$ cat config.mk
export PLATFORM = ihp-sg13g2
export DESIGN_NAME = apb_uart_csr_flat
export DESIGN_NICKNAME = d
export VERILOG_FILES = /design/src/rtl/apb_uart_pkg.sv /design/src/rtl/apb_uart_csr_if.sv /design/src/rtl/apb_uart_csr_sync_fifo.sv /design/src/rtl/apb_uart_csr.sv /design/src/flat_wrapper.sv
export SDC_FILE = /design/constraint.sdc
export NUM_CORES = 1
export LEC_CHECK = 0
export ABC_AREA = 1
export CORE_MARGIN = 22
export CORE_UTILIZATION = 30
export DETAILED_ROUTE_END_ITERATION = 6
export DONT_BUFFER_PORTS = 1
export GPL_TIMING_DRIVEN = 0
export HOLD_SLACK_MARGIN = 0.03
export PLACE_DENSITY_LB_ADDON = 0.05
export SYNTH_ARGS = -nofsm -noshare
export SYNTH_HDL_FRONTEND = slang
export SYNTH_SLANG_ARGS = --single-unit
$ cat constraint.sdc
create_clock -name PCLK -period 2.8 [get_ports PCLK]
set_clock_uncertainty 0.05 [all_clocks]
set_input_delay 0.28 -clock PCLK [delete_from_list [all_inputs] [get_ports PCLK]]
set_output_delay 0.28 -clock PCLK [all_outputs]
set_load 0.03 [all_outputs]
$ cat src/rtl/apb_uart_pkg.sv
// Shared constants and types for the APB UART register block.
package apb_uart_pkg;

    localparam int unsigned CTRL_W = 7;
    localparam int unsigned CD_W   = 13;

    // Register select values, taken from PADDR[3:2]
    localparam logic [1:0] REG_STATUS = 2'd0;
    localparam logic [1:0] REG_CTRL   = 2'd1;
    localparam logic [1:0] REG_CD     = 2'd2;
    localparam logic [1:0] REG_DATA   = 2'd3;

    localparam int unsigned ST_TX_FULL  = 0;
    localparam int unsigned ST_TX_EMPTY = 1;
    localparam int unsigned ST_RX_FULL  = 2;
    localparam int unsigned ST_RX_EMPTY = 3;
    localparam int unsigned ST_TX_OVR   = 4;
    localparam int unsigned ST_RX_OVR   = 5;

    localparam int unsigned CT_TX_EN  = 0;
    localparam int unsigned CT_RX_EN  = 1;
    localparam int unsigned CT_IE_RX  = 2;
    localparam int unsigned CT_IE_TX  = 3;
    localparam int unsigned CT_IE_ERR = 4;

    typedef enum logic {
        IDLE  = 1'b0,
        STALL = 1'b1
    } access_state_e;

endpackage

$ cat src/rtl/apb_uart_csr_if.sv
// APB3 slave bus bundle for the UART register block.
interface apb_uart_csr_if;
    logic        PSEL;
    logic        PENABLE;
    logic        PWRITE;
    logic [7:0]  PADDR;
    logic [31:0] PWDATA;
    logic [31:0] PRDATA;
    logic        PREADY;
    logic        PSLVERR;

    modport master (output PSEL, PENABLE, PWRITE, PADDR, PWDATA,
                    input  PRDATA, PREADY, PSLVERR);
    modport slave  (input  PSEL, PENABLE, PWRITE, PADDR, PWDATA,
                    output PRDATA, PREADY, PSLVERR);
endinterface

$ cat src/rtl/apb_uart_csr_sync_fifo.sv
// Single-clock FIFO; a push into a full FIFO is accepted only alongside a pop.
module sync_fifo #(
    parameter int unsigned WIDTH = 8,
    parameter int unsigned DEPTH = 8
) (
    input  logic                   clk,
    input  logic                   rst_n,
    input  logic                   push,
    input  logic                   pop,
    input  logic [WIDTH-1:0]       wdata,
    output logic [WIDTH-1:0]       rdata,
    output logic                   full,
    output logic                   empty,
    output logic [$clog2(DEPTH):0] count
);
    localparam int unsigned PTR_W = $clog2(DEPTH);
    localparam int unsigned CNT_W = PTR_W + 1;

    logic [WIDTH-1:0] mem [DEPTH];
    logic [PTR_W-1:0] wr_ptr;
    logic [PTR_W-1:0] rd_ptr;
    logic             do_wr;
    logic             do_rd;

    assign full  = (count == CNT_W'(DEPTH));
    assign empty = (count == '0);
    assign do_rd = pop & ~empty;
    assign do_wr = push & (~full | do_rd);
    assign rdata = mem[rd_ptr];

    always_ff @(posedge clk or negedge rst_n) begin
        if (!rst_n) begin
            wr_ptr <= '0;
            rd_ptr <= '0;
            count  <= '0;
        end else begin
            if (do_wr) wr_ptr <= wr_ptr + PTR_W'(1);
            if (do_rd) rd_ptr <= rd_ptr + PTR_W'(1);
            case ({do_wr, do_rd})
                2'b10:   count <= count + CNT_W'(1);
                2'b01:   count <= count - CNT_W'(1);
                default: count <= count;
            endcase
        end
    end

    // Storage is not reset; pointers and count define validity.
    always_ff @(posedge clk) begin
        if (do_wr) mem[wr_ptr] <= wdata;
    end

endmodule

$ cat src/rtl/apb_uart_csr.sv
// APB3 CSR block for the UART: CTRL/CD registers, TX/RX FIFOs, sticky status, irq.
module apb_uart_csr
    import apb_uart_pkg::*;
#(
    parameter int unsigned    DATA_W   = 8,
    parameter int unsigned    TX_DEPTH = 8,
    parameter int unsigned    RX_DEPTH = 8,
    parameter int unsigned    WAIT_MAX = 15,
    parameter logic [CD_W-1:0] CD_RESET = 13'd27
) (
    input  logic              PCLK,
    input  logic              PRESETn,
    apb_uart_csr_if.slave     apb,
    output logic [DATA_W-1:0] tx_data,
    output logic              tx_valid,
    input  logic              tx_ready,
    input  logic [DATA_W-1:0] rx_data,
    input  logic              rx_valid,
    output logic [CTRL_W-1:0] ctrl_o,
    output logic [CD_W-1:0]   cd_o,
    output logic              irq
);
    localparam int unsigned SC_W  = $clog2(WAIT_MAX + 1);
    localparam int unsigned TXC_W = $clog2(TX_DEPTH) + 1;
    localparam int unsigned RXC_W = $clog2(RX_DEPTH) + 1;

    access_state_e     state, state_nxt;
    logic [SC_W-1:0]   stall_cnt;
    logic [CTRL_W-1:0] ctrl;
    logic [CD_W-1:0]   cd;
    logic              tx_ovr, rx_ovr;
    logic              tx_full, tx_empty, rx_full, rx_empty;
    logic [TXC_W-1:0]  tx_count;
    logic [RXC_W-1:0]  rx_count;
    logic [DATA_W-1:0] rx_head;
    logic              access, is_write, is_data;
    logic [1:0]        reg_sel;
    logic              ready_c, err_c;
    logic              tx_push, tx_pop, rx_push, rx_pop;
    logic              tx_ovr_set, rx_ovr_set;
    logic              wr_done, w1c;
    logic [31:0]       rdata_c;
    logic              unused_bits;

    // Reset also masks the access phase so PREADY drops the moment PRESETn falls.
    assign access   = apb.PSEL & apb.PENABLE & PRESETn;
    assign is_write = apb.PWRITE;
    assign reg_sel  = apb.PADDR[3:2];
    assign is_data  = (reg_sel == REG_DATA);

    assign tx_valid   = ~tx_empty & ctrl[CT_TX_EN];
    assign tx_pop     = tx_valid & tx_ready;
    assign rx_push    = rx_valid & ctrl[CT_RX_EN];
    assign rx_ovr_set = rx_push & rx_full & ~rx_pop;

    assign wr_done = ready_c & is_write & ~err_c;
    assign w1c     = wr_done & (reg_sel == REG_STATUS);

    always_ff @(posedge PCLK or negedge PRESETn) begin
        if (!PRESETn) begin
            state     <= IDLE;
            stall_cnt <= '0;
        end else begin
            state     <= state_nxt;
            stall_cnt <= (state == STALL) ? stall_cnt + SC_W'(1) : '0;
        end
    end

    // Access FSM: zero-wait for everything except a DATA write to a full TX FIFO.
    always_comb begin
        state_nxt  = state;
        ready_c    = 1'b0;
        err_c      = 1'b0;
        tx_push    = 1'b0;
        rx_pop     = 1'b0;
        tx_ovr_set = 1'b0;
        case (state)
            IDLE: begin
                if (access) begin
                    if (is_write && is_data && tx_full) begin
                        state_nxt = STALL;
                    end else begin
                        ready_c = 1'b1;
                        if (is_write && is_data) tx_push = 1'b1;
                        if (!is_write && is_data) begin
                            if (rx_empty) err_c  = 1'b1;
                            else          rx_pop = 1'b1;
                        end
                    end
                end
            end
            STALL: begin
                if (access) begin
                    if (!tx_full) begin
                        ready_c   = 1'b1;
                        tx_push   = 1'b1;
                        state_nxt = IDLE;
                    end else if (stall_cnt == SC_W'(WAIT_MAX - 1)) begin
                        ready_c    = 1'b1;
                        err_c      = 1'b1;
                        tx_ovr_set = 1'b1;
                        state_nxt  = IDLE;
                    end
                end
            end
            default: state_nxt = IDLE;
        endcase
    end

    // Read mux; zero unless a read completes this cycle.
    always_comb begin
        rdata_c = '0;
        if (ready_c && !is_write) begin
            case (reg_sel)
                REG_STATUS: begin
                    rdata_c[ST_TX_FULL]  = tx_full;
                    rdata_c[ST_TX_EMPTY] = tx_empty;
                    rdata_c[ST_RX_FULL]  = rx_full;
                    rdata_c[ST_RX_EMPTY] = rx_empty;
                    rdata_c[ST_TX_OVR]   = tx_ovr;
                    rdata_c[ST_RX_OVR]   = rx_ovr;
                end
                REG_CTRL: rdata_c[CTRL_W-1:0] = ctrl;
                REG_CD:   rdata_c[CD_W-1:0]   = cd;
                default:  if (!rx_empty) rdata_c[DATA_W-1:0] = rx_head;
            endcase
        end
    end

    // Registers and sticky flags; a new overrun wins over a simultaneous clear.
    always_ff @(posedge PCLK or negedge PRESETn) begin
        if (!PRESETn) begin
            ctrl   <= '0;
            cd     <= CD_RESET;
            tx_ovr <= 1'b0;
            rx_ovr <= 1'b0;
            irq    <= 1'b0;
        end else begin
            if (wr_done && reg_sel == REG_CTRL) ctrl <= apb.PWDATA[CTRL_W-1:0];
            if (wr_done && reg_sel == REG_CD)   cd   <= apb.PWDATA[CD_W-1:0];
            tx_ovr <= tx_ovr_set | (tx_ovr & ~(w1c & apb.PWDATA[ST_TX_OVR]));
            rx_ovr <= rx_ovr_set | (rx_ovr & ~(w1c & apb.PWDATA[ST_RX_OVR]));
            irq    <= (ctrl[CT_IE_RX] & ~rx_empty) | (ctrl[CT_IE_TX] & tx_empty) |
                      (ctrl[CT_IE_ERR] & (tx_ovr | rx_ovr));
        end
    end

    sync_fifo #(.WIDTH(DATA_W), .DEPTH(TX_DEPTH)) u_tx_fifo (
        .clk   (PCLK),
        .rst_n (PRESETn),
        .push  (tx_push),
        .pop   (tx_pop),
        .wdata (apb.PWDATA[DATA_W-1:0]),
        .rdata (tx_data),
        .full  (tx_full),
        .empty (tx_empty),
        .count (tx_count)
    );

    sync_fifo #(.WIDTH(DATA_W), .DEPTH(RX_DEPTH)) u_rx_fifo (
        .clk   (PCLK),
        .rst_n (PRESETn),
        .push  (rx_push),
        .pop   (rx_pop),
        .wdata (rx_data),
        .rdata (rx_head),
        .full  (rx_full),
        .empty (rx_empty),
        .count (rx_count)
    );

    assign apb.PREADY  = ready_c;
    assign apb.PSLVERR = err_c;
    assign apb.PRDATA  = rdata_c;
    assign ctrl_o      = ctrl;
    assign cd_o        = cd;

    assign unused_bits = ^{apb.PADDR[7:4], apb.PADDR[1:0], apb.PWDATA[31:13], tx_count, rx_count};

endmodule
$ cat src/flat_wrapper.sv
// flat-port wrapper written by rule: the top's interface ports become plain ports
module apb_uart_csr_flat import apb_uart_pkg::*;
#(
    parameter int unsigned    DATA_W   = 8,
    parameter int unsigned    TX_DEPTH = 8,
    parameter int unsigned    RX_DEPTH = 8,
    parameter int unsigned    WAIT_MAX = 15,
    parameter logic [CD_W-1:0] CD_RESET = 13'd27
)
  (PCLK, PRESETn, tx_data, tx_valid, tx_ready, rx_data, rx_valid, ctrl_o, cd_o, irq, apb_PSEL, apb_PENABLE, apb_PWRITE, apb_PADDR, apb_PWDATA, apb_PRDATA, apb_PREADY, apb_PSLVERR);
  apb_uart_csr_if apb_i ();
  input  logic PCLK;
  input  logic PRESETn;
  output logic [DATA_W-1:0] tx_data;
  output logic tx_valid;
  input  logic tx_ready;
  input  logic [DATA_W-1:0] rx_data;
  input  logic rx_valid;
  output logic [CTRL_W-1:0] ctrl_o;
  output logic [CD_W-1:0] cd_o;
  output logic irq;
  input wire logic [$bits(apb_i.PSEL)-1:0] apb_PSEL;
  input wire logic [$bits(apb_i.PENABLE)-1:0] apb_PENABLE;
  input wire logic [$bits(apb_i.PWRITE)-1:0] apb_PWRITE;
  input wire logic [$bits(apb_i.PADDR)-1:0] apb_PADDR;
  input wire logic [$bits(apb_i.PWDATA)-1:0] apb_PWDATA;
  output wire logic [$bits(apb_i.PRDATA)-1:0] apb_PRDATA;
  output wire logic [$bits(apb_i.PREADY)-1:0] apb_PREADY;
  output wire logic [$bits(apb_i.PSLVERR)-1:0] apb_PSLVERR;
  assign apb_i.PSEL = apb_PSEL;
  assign apb_i.PENABLE = apb_PENABLE;
  assign apb_i.PWRITE = apb_PWRITE;
  assign apb_i.PADDR = apb_PADDR;
  assign apb_i.PWDATA = apb_PWDATA;
  assign apb_PRDATA = apb_i.PRDATA;
  assign apb_PREADY = apb_i.PREADY;
  assign apb_PSLVERR = apb_i.PSLVERR;
  apb_uart_csr #(.DATA_W(DATA_W), .TX_DEPTH(TX_DEPTH), .RX_DEPTH(RX_DEPTH), .WAIT_MAX(WAIT_MAX), .CD_RESET(CD_RESET)) u_core (.PCLK(PCLK), .PRESETn(PRESETn), .apb(apb_i), .tx_data(tx_data), .tx_valid(tx_valid), .tx_ready(tx_ready), .rx_data(rx_data), .rx_valid(rx_valid), .ctrl_o(ctrl_o), .cd_o(cd_o), .irq(irq));
endmodule
==> flow_summary.toml <==
[final_layout]
syn_to_final_growth_pct = 21.3
nNetsFinal = 1261
fillers = 3257
drive_above_1_share_pct = 8.20
final_core_util_pct = 36.9
antenna_cells = 0

[timing]
rsz0062_at_grt = "true"
slew-limit-headroom_pct = 80.7
tightest_slew_ns = 0.484
drv_fanout = 1
fin_crit_ns = 2.61
finalHoldViolCount = 0
setup_viol = 0
slew_viol_final = 0
setup_slack_ns = 0.189
max_freq_ghz = 0.383
post-route-period-util_pct = 93.2

[clocking]
cts_tree = "built"
clock_path_buffers = 3
cts_buffers = 49
root_buffer = "buf_8"
clkLatencyLatePin_ns = 0.37
clk_pin_slew_worst_paths_ns = 0.03
cts_setup_buffers = 0
cts_sinks = 176
htree_levels = 5

[floorplanning]
tap_cells = 0
die-area_um2 = 72800
fp.dieW_um = 270
rows = 59
ios = 119
start_util_pct = 30.4
dieHeight_um = 270
core_area_um2 = 50300

[critical_path]
r2r-start = "u_core.u_tx_fifo.count[1]"
path_max_fanout = 8
startpoint_type = "register"
reg2reg_depth = 10
cp_num_cells = 8
critical_path.startpoint = "u_core.u_tx_fifo.count[1]"
timing.rr.end = "u_core.cd_o[7]"
critical_path_class = "reg2out"
worst_setup_path_end_kind = "primary output"
cp.required_ns = 2.47
arrival_ns = 2.28
cp_cell_sequence = "nor3_2, nand2_2, nor2_1, o21ai_1, nand2b_1, buf_2, buf_1, nor3_1"
crit_slowest_cell = "nor3_1"
worstSetupEndpoint = "apb_PRDATA[11]"
crit_buf_inv = 2
cp_top_family = "simple AND/OR/NAND/NOR gates"
r2r_slack_ns = 0.74
cp_slowest_stage_delay_ns = 0.41

[global_routing]
grt_pass1_vias = 7239
gr-total-overflow = 0
antenna_found_initial = 0
grt_usage_pct = 7.00
grt_max_degree = 49
grt_pass1_wl_mm = 56.2

[logic_synthesis]
synth_top_area_share_pct = 56.3
synth_common_cells = "nand2_1 (195), dfrbpq_1 (176), o21ai_1 (155), inv_1 (66), nand3_1 (55)"
synth.area.top_cells = "dfrbpq_1 (56%), nand2_1 (9.2%), o21ai_1 (9.2%), nand3_1 (3.3%), nand2b_1 (2.7%)"
yosys_warnings = 1
syn_inst = 944
syn_avg_cell_area_um2 = 16.2
ys.flop_type = "dfrbpq_1"
yosysSeqAreaShare_pct = 56.3
synth_cell_types = 30
synth_top_cell_by_area = "dfrbpq_1"
netlist_area_um2 = 15300
ys_seq_elements = 176
synth_most_common_cell = "nand2_1"

[route]
totalWireLength_mm = 38.8
postRouteAntennaNets = 0
drc = 0
dr_total_vias = 6891
wire_per_inst_um = 31.8
drt_pre_antenna_iters = 4
viasPerCell = 5.65
drt-initial-drc-count = 280

[worst_hold_path]
holdCritPathClass = "in2reg"

[placed_design]
io_buffers = 0
routabilityCongestion = 0.513
dp_hpwl_mm = 29.0
place_ws_ns = 0.426

[power_and_ir_drop]
p_per_area_nw_per_um2 = 502
vdd_drop_max_mv = 19.7
power_uw = 9320
leakagePower_uw = 2.07

[outcome]
violations = "max-fanout violations"
run_status = "finished, violations left"

[job]
cap_violations = 0
-- cells by family after synthesis --
| kind of cell | synth area share (%) |
|---|---|
| flops | 56.3 |
| simple gates | 20.3 |
| mux | 0.593 |
| other cells | 0.0948 |
| xor+xnor | 1.80 |
| buf+inv | 6.13 |
| compound gates | 14.7 |
-- worst min-delay path by stage --
stage / slack [ns] / cells past startpoint / start / endpoint
final: 0.06 / 2 / apb_PWDATA[5] / u_core.u_tx_fifo.mem[7][5]
after global routing: 0.06 / 2 / apb_PWDATA[5] / u_core.u_tx_fifo.mem[7][5]
after CTS: 0.03 / 2 / apb_PWDATA[5] / u_core.u_tx_fifo.mem[7][5]
after detailed placement: 0.23 / 2 / u_core.u_rx_fifo.mem[4][3] / u_core.u_rx_fifo.mem[4][3]
after global placement: 0.23 / 2 / u_core.u_rx_fifo.mem[0][2] / u_core.u_rx_fifo.mem[0][2]
after floorplan: 0.21 / 1 / u_core.stall_cnt[0] / u_core.stall_cnt[0]
-- power by group --
part / switching [µW] / total (µW) / internal, µW
logic: 1250 / 1920 / 670
clock network: 874 / 2590 / 1710
registers: 371 / 4810 / 4440
total: 2500 / 9320 / 6820
-- worst reg2reg max path, stage by stage (launching register included) --
cell	delay, ns
dfrbpq_1	0.23
nor3_2	0.11
nand2_2	0.08
nor2_1	0.06
o21ai_1	0.37
nand3_1	0.35
nor2_2	0.12
buf_8	0.12
buf_8	0.08
buf_1	0.24
a21oi_1	0.12
-- cell type report --
cell class / count / area [µm²] / share of cell area [%]
clock inverters: 16 / 87.1 / 0.469
multi-input cells: 639 / 5740 / 30.9
repair buffers: 66 / 606 / 3.26
plain buffers: 59 / 564 / 3.04
tie cells: 147 / 1070 / 5.75
inverters: 68 / 374 / 2.01
flip-flops and latches: 176 / 8620 / 46.4
clock buffers: 49 / 1500 / 8.10
-- metal layers --
metal	routed length (µm)	vias to the layer above	track usage, %
Metal5	0	-	0
Metal4	351	0	0
Metal3	19300	46	12.6
Metal2	19200	3176	15.7
Metal1	-	3669	-
-- metrics by stage --
step	TNS, ns	instances	instance area (µm²)	hold WS, ns
final	0	1220	18600	0.0622
after global routing	-0.0822	1220	18600	0.0568
after CTS	0	1212	18500	0.0331
after detailed placement	0	1133	16700	0.229
after global placement	0	1089	16400	0.226
after floorplan	0	1089	16400	0.208
-- flip-flops by register name (all words and copies together), names as in the netlist --
name                     flops
u_core.irq                   1
u_core.stall_cnt             4
u_core.u_tx_fifo.wr_ptr      3
u_core.rx_ovr                1
u_core.u_tx_fifo.count       4
u_core.u_tx_fifo.mem        64
u_core.u_rx_fifo.mem        64
u_core.u_rx_fifo.rd_ptr      3
u_core.ctrl_o                7
u_core.u_tx_fifo.rd_ptr      3
u_core.tx_ovr                1
u_core.cd_o                 13
u_core.state                 1
u_core.u_rx_fifo.count       4
u_core.u_rx_fifo.wr_ptr      3
-- repair_timing --
item | in CTS | in global routing
endpoints found under the setup margin | 0 | 5
hold buffers | 14 | 0
resized for setup | 0 | 2
endpoints found under the hold margin | 67 | 0
-- layout by cell type (no fill, tap or decap), types with 4 or more instances in the layout --
cell type,count
nand2_2,13
nand2_1,195
dlygate4sd3_1,14
dfrbpq_1,176
xnor2_1,16
nor3_2,4
o21ai_1,155
nor2_2,5
buf_1,88
nand3_1,55
mux2_1,5
buf_2,14
a221oi_1,19
inv_1,82
tielo,19
buf_8,38
buf_16,16
nor2_1,42
a21oi_1,41
tiehi,128
buf_4,4
nand2b_1,46
nor3_1,12
nor2b_1,5
a22oi_1,12
No activity file was read; power rests on OpenSTA's default activity.
